File: src/rtl/forex_pkg.sv
// Shared types and constants for the arbitrage Container update path:
// edge-update record, sequencer states and host register map.
package forex_pkg;

  localparam int DEF_NODE_W   = 3;
  localparam int DEF_WEIGHT_W = 32;

  typedef struct packed {
    logic [DEF_NODE_W-1:0]   src;
    logic [DEF_NODE_W-1:0]   dst;
    logic [DEF_WEIGHT_W-1:0] weight;
  } update_t;

  typedef enum logic [1:0] {
    IDLE  = 2'd0,
    LOAD  = 2'd1,
    START = 2'd2,
    WAIT  = 2'd3
  } seq_state_t;

  localparam logic [2:0] ADDR_EDGE   = 3'd0;
  localparam logic [2:0] ADDR_WEIGHT = 3'd1;
  localparam logic [2:0] ADDR_CTRL   = 3'd2;

endpackage

File: src/rtl/update_fifo.sv
// Synchronous FIFO of edge updates; a push into a full FIFO is accepted
// only when a pop happens in the same cycle.
module update_fifo
  import forex_pkg::*;
#(
  parameter int DEPTH = 4,
  localparam int AW   = $clog2(DEPTH)
) (
  input  logic          clk,
  input  logic          reset,
  input  logic          push,
  input  update_t       din,
  input  logic          pop,
  output update_t       dout,
  output logic          full,
  output logic          empty,
  output logic [AW:0]   count
);

  update_t         mem [DEPTH];
  logic [AW-1:0]   wr_ptr;
  logic [AW-1:0]   rd_ptr;
  logic            push_ok;
  logic            pop_ok;

  assign full    = (count == (AW+1)'(DEPTH));
  assign empty   = (count == '0);
  assign pop_ok  = pop && !empty;
  assign push_ok = push && (!full || pop_ok);
  assign dout    = mem[rd_ptr];

  // Pointers wrap naturally because DEPTH is a power of two.
  always_ff @(posedge clk) begin
    if (reset) begin
      wr_ptr <= '0;
      rd_ptr <= '0;
      count  <= '0;
    end else begin
      if (push_ok) wr_ptr <= wr_ptr + 1'b1;
      if (pop_ok)  rd_ptr <= rd_ptr + 1'b1;
      case ({push_ok, pop_ok})
        2'b10:   count <= count + 1'b1;
        2'b01:   count <= count - 1'b1;
        default: count <= count;
      endcase
    end
  end

  always_ff @(posedge clk) begin
    if (push_ok) mem[wr_ptr] <= din;
  end

endmodule

File: src/rtl/update_sequencer.sv
// Host-facing sequencer: buffers edge updates, applies them to the Container
// one per handshake, then launches one run and waits for run_done.
// Optional watchdog on the run wait: define UPDATE_SEQUENCER_WATCHDOG_EN.
module update_sequencer
  import forex_pkg::*;
#(
  parameter int NODE_W    = DEF_NODE_W,
  parameter int WEIGHT_W  = DEF_WEIGHT_W,
  parameter int DEPTH     = 4,
  parameter int WD_CYCLES = 65536
) (
  input  logic                clk,
  input  logic                reset,
  input  logic                chipselect,
  input  logic                write,
  input  logic                read,
  input  logic [2:0]          address,
  input  logic [WEIGHT_W-1:0] writedata,
  output logic [31:0]         readdata,
  output logic                upd_valid,
  input  logic                upd_ready,
  output logic [NODE_W-1:0]   upd_src,
  output logic [NODE_W-1:0]   upd_dst,
  output logic [WEIGHT_W-1:0] upd_weight,
  output logic                run_start,
  input  logic                run_done,
  output logic                busy,
  output logic                irq
);

  localparam int AW = $clog2(DEPTH);

  seq_state_t      state_q, state_d;
  logic [NODE_W-1:0] stage_src, stage_dst;
  logic            push, pop, full, empty, clr;
  logic            run_fin, wd_expire, overflow_evt;
  logic [AW:0]     count;
  update_t         head, fifo_din;
  logic            overflow, timeout;
  logic [15:0]     run_count;
  logic            wd_hit;

  assign push         = chipselect && write && (address == ADDR_WEIGHT);
  assign clr          = chipselect && write && (address == ADDR_CTRL) && writedata[0];
  assign pop          = upd_valid && upd_ready;
  assign overflow_evt = push && full && !pop;
  assign fifo_din     = '{src: stage_src, dst: stage_dst, weight: writedata};

  update_fifo #(.DEPTH(DEPTH)) u_fifo (
    .clk   (clk),
    .reset (reset),
    .push  (push),
    .din   (fifo_din),
    .pop   (pop),
    .dout  (head),
    .full  (full),
    .empty (empty),
    .count (count)
  );

`ifdef UPDATE_SEQUENCER_WATCHDOG_EN
  logic [31:0] wd_cnt;

  // Counter is held at zero outside WAIT, so every WAIT entry starts fresh.
  always_ff @(posedge clk) begin
    if (reset || state_q != WAIT) wd_cnt <= '0;
    else                          wd_cnt <= wd_cnt + 1'b1;
  end
  assign wd_hit = (wd_cnt == 32'(WD_CYCLES - 1));
`else
  logic unused_wd;
  assign unused_wd = (WD_CYCLES == 0);
  assign wd_hit    = 1'b0;
`endif

  always_ff @(posedge clk) begin
    if (reset) state_q <= IDLE;
    else       state_q <= state_d;
  end

  always_comb begin
    state_d   = state_q;
    upd_valid = 1'b0;
    run_start = 1'b0;
    run_fin   = 1'b0;
    wd_expire = 1'b0;
    case (state_q)
      IDLE: if (!empty) state_d = LOAD;
      LOAD: begin
        upd_valid = !empty;
        // Last entry leaves and nothing new joins the batch this cycle.
        if (pop && count == (AW+1)'(1) && !push) state_d = START;
      end
      START: begin
        run_start = 1'b1;
        state_d   = WAIT;
      end
      WAIT: begin
        if (run_done) begin
          run_fin = 1'b1;
          state_d = IDLE;
        end else if (wd_hit) begin
          wd_expire = 1'b1;
          state_d   = IDLE;
        end
      end
      default: state_d = IDLE;
    endcase
  end

  assign busy       = (state_q != IDLE);
  assign upd_src    = upd_valid ? head.src    : '0;
  assign upd_dst    = upd_valid ? head.dst    : '0;
  assign upd_weight = upd_valid ? head.weight : '0;

  // Set events win over a same-cycle host clear so no event is lost.
  always_ff @(posedge clk) begin
    if (reset) begin
      stage_src <= '0;
      stage_dst <= '0;
      overflow  <= 1'b0;
      timeout   <= 1'b0;
      irq       <= 1'b0;
      run_count <= '0;
    end else begin
      if (chipselect && write && address == ADDR_EDGE) begin
        stage_src <= writedata[2*NODE_W-1:NODE_W];
        stage_dst <= writedata[NODE_W-1:0];
      end
      overflow <= (overflow && !clr) || overflow_evt;
      timeout  <= (timeout && !clr) || wd_expire;
      irq      <= (irq && !clr) || overflow_evt || run_fin || wd_expire;
      if (run_fin) run_count <= run_count + 1'b1;
    end
  end

  always_comb begin
    readdata = '0;
    if (chipselect && read && address == ADDR_CTRL)
      readdata = {run_count, 4'h0, 4'(count), 4'h0, timeout, overflow, busy, irq};
  end

endmodule

File: config.mk
export PLATFORM = ihp-sg13g2
export DESIGN_NAME = update_sequencer
export DESIGN_NICKNAME = d
export VERILOG_FILES = /design/src/rtl/forex_pkg.sv /design/src/rtl/update_fifo.sv /design/src/rtl/update_sequencer.sv
export SDC_FILE = /design/constraint.sdc
export NUM_CORES = 1
export LEC_CHECK = 0
export ABC_AREA = 1
export BUFFER_PORTS_ARGS = -buffer_cell sg13g2_buf_2
export CAP_MARGIN = 20
export CORE_ASPECT_RATIO = 1.25
export CORE_UTILIZATION = 37
export DETAILED_ROUTE_END_ITERATION = 7
export PLACE_DENSITY = 0.64
export SYNTH_ARGS = -nofsm -noshare
export SYNTH_HDL_FRONTEND = slang
export SYNTH_SLANG_ARGS = --single-unit
File: constraint.sdc
create_clock -name clk -period 1.5 [get_ports clk]
set_input_delay 0.15 -clock clk [delete_from_list [all_inputs] [get_ports clk]]
set_output_delay 0.15 -clock clk [all_outputs]
set_load 0.005 [all_outputs]
==> results of run 1 <==
==> final timing paths <==
path | endpoint | depth (start not counted)
min | u_fifo.mem[0][12] | 3
max reg2reg | u_fifo.mem[2][2] | 11
min reg2reg | u_fifo.mem[0][6] | 2
max | upd_src[2] | 9
==> logic make-up after synthesis <==
| group | after synthesis |
|---|---|
| other | 2 |
| flip-flops | 188 |
| AO/OA/AOI/OAI | 294 |
| AND/OR/NAND/NOR | 389 |
| buffers and inverters | 192 |
==> area by class of cell <==
class | instances | area, um2 | area share [%]
clock inverters | 4 | 21.77 | 0.1016
tie cells | 197 | 1430 | 6.669
repair buffers | 245 | 2625 | 12.25
clock buffers | 49 | 1504 | 7.017
inverters | 108 | 615.1 | 2.869
flip-flops and latches | 188 | 9215 | 42.99
multi-input cells | 683 | 6026 | 28.11
==> worst register-to-register path, stage by stage, from the launching register on <==
cell and delay (ns):
dfrbpq_2 0.20, inv_4 0.04, nand2_2 0.05, a21oi_2 0.10, nand2_2 0.06, nand3_1 0.07
nand2_2 0.10, inv_2 0.06, nand3_1 0.13, buf_2 0.15, buf_1 0.16, o21ai_1 0.12
==> placed cells by master, fill, tap and decap left out, drive strengths merged, types with 39 or more instances in the layout <==
cell	instances
a21oi	92
nand3	45
nor2	39
tiehi	188
o21ai	201
nand2b	78
inv	112
dfrbpq	188
nand2	172
buf	283
==> repair_timing <==
item,CTS,global route
setup buffers,0,7
pin swaps,0,4
cloned,0,0
endpoints found under the setup margin,38,130
endpoints found under the hold margin,15,2
hold buffers,9,2
gates resized for setup,37,44
==> state kept, by name, indices dropped and copies added (netlist names), named ones only <==
signal / flops
stage_src: 3
run_count: 16
irq: 1
u_fifo.rd_ptr: 2
u_fifo.count: 3
stage_dst: 3
overflow: 1
u_fifo.wr_ptr: 2
state_q: 2
u_fifo.mem: 152
timeout: 1
==> layer usage <==
layer | wire length (um) | vias to the layer above | share of wire, % | global-route usage [%]
Metal4 | 470 | 2 | 1.5 | 0.1674
Metal5 | 13 | - | 0.041 | 0
Metal1 | - | 4222 | - | -
Metal3 | 13950 | 81 | 44 | 11.21
Metal2 | 17540 | 3374 | 55 | 17.27
==> report_power, final <==
part | switching [mW] | internal (mW)
Clock | 1.58 | 3.17
Combinational | 0.302 | 0.234
Sequential | 0.0711 | 7.08
Total | 1.95 | 10.5
==> impl_metrics.ini, run 1 <==
[run_status]
violations = fanout limit
status = finished, violations left

[floorplanning]
die_h_um = 271.1
initial_core_util_pct = 37.41
die_width_um = 223.9
rows = 62
nWellTaps = 0
dieArea_um2 = 60690
io_pins = 116
core_um2 = 44100

[route]
drtPass1Iterations = 4
viasPerCell = 5.210
vias = 7679
initialDrtViolationCount = 270
drcViolationCount = 0
ant_nets = 0
wl_per_cell_um = 21.69
drt-total-wl_mm = 31.97

[sta]
finalHoldViolations = 0
slew_violations = 0
setup_violations = 0
drv_fanout = 1
timing.final.crit_share_pct = 93.73
tightest_slew_ns = 0.3347
period_needed_ns = 1.406
worst_slew_margin_rel_pct = 86.65
rsz0062_at_grt = false
fmaxAchievable_mhz = 711.2
finClkSkew_ns = 0.004726
hold_ws_ns = 0.01875
fin_tns_setup_ns = 0
fin_ws_ns = 0.09398

[worst_setup_path]
critical_path_required_ns = 1.35
worstSetupStartpoint = state_q[1]
critPathMaxFanout = 7
end_kind = output pin
cp_num_buf_inv = 6
critPathLaunchType = flop
cp_top_family = buffers and inverters
worst_path_most_repeated_cell = a21oi_2
path_class = flop to output pin
crit_chain = inv_4 -> nand2_2 -> a21oi_2 -> buf_8 -> inv_8 -> buf_16 -> buf_1 -> a21oi_2 -> buf_2
r2r-start = state_q[1]
cpPeakStageDelay_ns = 0.20
crit_arrival_ns = 1.26
cpMaxStageDelayCell = dfrbpq_2
reg2reg_slack_ns = 0.13

[final_layout]
nNetsFinal = 1514
areaGrowthSynthToFinish_pct = 29.93
final_cell_area_um2 = 21440
nFillCells = 2619
drive_gt1_share_pct = 17.71
utilization_pct = 48.61
instances_no_fill = 1474
diodes = 0

[place]
port_buffers = 106
postPlaceCellArea_um2 = 19250
dpl.hpwl_mm = 24.42
dp.cells = 1403
pre_cts_ws_ns = -0.006108
routabilityCongestion = 0.5457

[synth]
synth_xor_area_share_pct = 0
synth_simple_gate_area_share_pct = 19.48
synth_cells = 1065
synthMuxAreaShare_pct = 0
yosysWarnings = 1
yosysSeqAreaShare_pct = 55.82
synth-seq-cells = 188
synth_compound_area_share_pct = 16.21
syn_avg_cell_area_um2 = 15.49
yosys-top-cells-area = dfrbpq_1 (56%), o21ai_1 (11%), nand2_1 (7.4%)
synthTopCellsByCount = o21ai_1 (201), dfrbpq_1 (188), nand2_1 (169)
netlist.top_cell.by_area = dfrbpq_1
yosys.cell_count.top_type = o21ai_1
syn_area_um2 = 16500
synth_top_area_share_pct = 55.82
synth_comb_area_leader = simple AND/OR/NAND/NOR gates
synth-main-ff-cell = dfrbpq_1
ys_types = 28

[pwr]
power_mw = 12.44
power.density_nw_per_um2 = 580.4
leakage_nw = 1528
peakVddDrop_v = 0.01273

[clock_network]
cts_tree = done
cts_buffers = 49
htreeDepth = 5
clk_pin_slew_ns = 0.03
clock-root-buffer = buf_8
clock_path_buffers = 3
clk_latency_ns = 0.38
cts_sinks = 188

[flow_run]
cap_viol_max_count = 0

[global_routing]
grt_pass1_vias = 7885
grt_max_degree = 17
grt_overflow_total = 0
antenna_found_initial = 0
track_usage_pct = 6.992
grt_pass1_wl_mm = 50.14

[hold_path]
min_from = writedata[12]
worst_hold_path_type = input pin to flop
Power figures use the tool's default switching activity.
==> run 2, diff against run 1 <==
Settings changed: ABC_AREA 1 to default, GPL_TIMING_DRIVEN from default to 0.
==> run 2 against run 1 <==
Largest power group unchanged. Power grew 0.44%. Cell count shrank 24%. Hold slack gained 0.0065 ns. Area after synthesis grew 1.2%. Die area grew 1.0%. The flow still finishes with violations (fanout limit). Routed wire length shrank 2.6%. Final area grew 4.6%. Critical path type unchanged. Utilization grew 1.9 points. Register-to-register slack lost 0.06 ns. Via count shrank 22%.
==> impl_metrics.ini, run 2 <==
[run_status]
status = finished, violations left
violations = fanout limit

[synth]
synth_cells = 681
synth-seq-cells = 188
yosysWarnings = 1
netlist.top_cell.by_area = dfrbpq_1
syn_area_um2 = 16700
synth-main-ff-cell = dfrbpq_1
yosys.cell_count.top_type = dfrbpq_1
ys_types = 34
yosysSeqAreaShare_pct = 55.15
synth_top_area_share_pct = 55.15
yosys-top-cells-area = dfrbpq_1 (55%), mux2_1 (17%), mux4_1 (8.7%)
synthTopCellsByCount = dfrbpq_1 (188), mux2_1 (155), and2_1 (63)
syn_avg_cell_area_um2 = 24.52

[pwr]
power_mw = 12.50
power.density_nw_per_um2 = 557.3
peakVddDrop_v = 0.004333
leakage_nw = 1560

[worst_setup_path]
end_kind = output pin
cpPeakStageDelay_ns = 0.19
path_class = flop to output pin
reg2reg_slack_ns = 0.07
cpMaxStageDelayCell = dfrbpq_2
critPathMaxFanout = 8
critPathLaunchType = flop
worst_path_most_repeated_cell = buf_16
crit_arrival_ns = 1.30
crit_chain = buf_8 -> nor3_2 -> nor3_2 -> buf_8 -> buf_16 -> buf_16 -> buf_16 -> and2_1 -> buf_2
critical_path_required_ns = 1.35

[global_routing]
grt_pass1_vias = 6626
grt_overflow_total = 0
antenna_found_initial = 0
grt_pass1_wl_mm = 47.35
grt_max_degree = 17
track_usage_pct = 6.849

[sta]
fin_tns_setup_ns = 0
setup_violations = 0
worst_slew_margin_rel_pct = 91.00
drv_fanout = 1
fmaxAchievable_mhz = 689.9
timing.final.crit_share_pct = 96.64
period_needed_ns = 1.450
rsz0062_at_grt = true
slew_violations = 0
finalHoldViolations = 0
finClkSkew_ns = 0.004671
tightest_slew_ns = 0.2257

[route]
initialDrtViolationCount = 167
ant_nets = 0
drt-total-wl_mm = 31.15
wl_per_cell_um = 27.88
viasPerCell = 5.374
vias = 6003
drtPass1Iterations = 5
drcViolationCount = 0

[final_layout]
largest_register_ff_count = 152
final_common_cell = tiehi
final_cell_area_um2 = 22420
instances_no_fill = 1117
reg_top3 = u_fifo.mem (152), run_count (16)
layout_common_cells = tiehi (188), dfrbpq_1 (182), mux2_1 (155), buf_2 (112), and2_1 (60)
nNetsFinal = 1157
diodes = 0
regMostFlops = u_fifo.mem
nFillCells = 2407
drive_gt1_share_pct = 21.31
areaGrowthSynthToFinish_pct = 34.28

[clock_network]
htreeDepth = 5
cts_tree = done
clk_pin_slew_ns = 0.03
clock_path_buffers = 3
cts_sinks = 188
cts_buffers = 49
clock-root-buffer = buf_8
clk_latency_ns = 0.37

[place]
dp.cells = 1023
postPlaceCellArea_um2 = 19370
routabilityCongestion = 0.5369
port_buffers = 105
dpl.hpwl_mm = 23.47

[floorplanning]
die_width_um = 225.0
rows = 62
initial_core_util_pct = 37.58
dieArea_um2 = 61320
die_h_um = 272.5
io_pins = 116
nWellTaps = 0
core_um2 = 44430

[hold_path]
worst_hold_path_type = input pin to flop

[flow_run]
cap_viol_max_count = 0
[run 2: changes by cell type after synthesis, sizes merged, moves of 10 or more]
cell    delta
mux4      +38
o21ai    -189
buf       -14
and2      +60
mux2     +155
inv       -96
nor3      -17
nor2b     -10
nand2    -156
a21oi     -76
nor2      -13
nand2b    -69
nand3     -37
[run 2: report_power, final]
| part | switching, mW | internal [mW] |
|---|---|---|
| registers | 0.0788 | 7.11 |
| logic | 0.206 | 0.371 |
| clock network | 1.56 | 3.17 |
| total | 1.84 | 10.7 |
[run 2: timing repair]
item / CTS / global route
endpoints found under the hold margin: 126 / 0
setup buffers: 7 / 8
setup endpoints to repair: 173 / 122
hold buffers: 31 / 0
pin swaps: 3 / 7
cloned: 0 / 0
resized for setup: 96 / 37
[run 2: logic make-up after synthesis]
logic type	after synthesis	share of synthesized area [%]
muxes	193	25.51
AOI/OAI and AO/OA	34	1.955
DFF	188	55.15
buffers and inverters	82	6.932
other	2	0.08692
xor gates and xnor gates	10	0.8692
and+or+nand+nor	172	9.496
[run 2: final cells by class]
type | count | area (um2) | area share, %
plain buffers | 65 | 1306 | 5.826
clock buffers | 49 | 1504 | 6.708
inverters | 12 | 65.32 | 0.2913
repair buffers | 193 | 2538 | 11.32
flip-flops and latches | 188 | 9221 | 41.12
clock inverters | 4 | 21.77 | 0.09710
multi-input cells | 409 | 6338 | 28.26
tie cells | 197 | 1430 | 6.376
[run 2: final timing paths]
path | end | depth (start not counted) | start
max reg2reg | u_fifo.mem[2][9] | 11 | state_q[1]
max | upd_weight[21] | 9 | u_fifo.count[2]
min | stage_dst[0] | 3 | writedata[0]
min reg2reg | timeout | 1 | timeout
[run 2: stage by stage]
step                util [%]  hold slack [ns]  worst slack (ns)
finish                 50.47          0.02527           0.05043
global placement       42.91           0.2749           -0.1146
global route           50.47         0.008420          -0.06673
floorplan                  -           0.2558            0.3195
CTS                    49.47         0.004822         0.0005211
detailed placement     43.60           0.2863           -0.6409
[run 2: worst max-delay path, delay by kind of cell, from the launching register on]
kind	cells	cell delay [ns]
buffers and inverters	6	0.47
flip-flops	1	0.19
AND/OR/NAND/NOR	3	0.26
[run 2: layer usage]
metal	wire (um)	global-route usage [%]	up-vias	share of wire (%)
Metal4	294	0	2	0.94
Metal2	17210	17.40	2678	55
Metal1	-	-	3275	-
Metal3	13600	10.74	48	44
Metal5	41	0	-	0.13
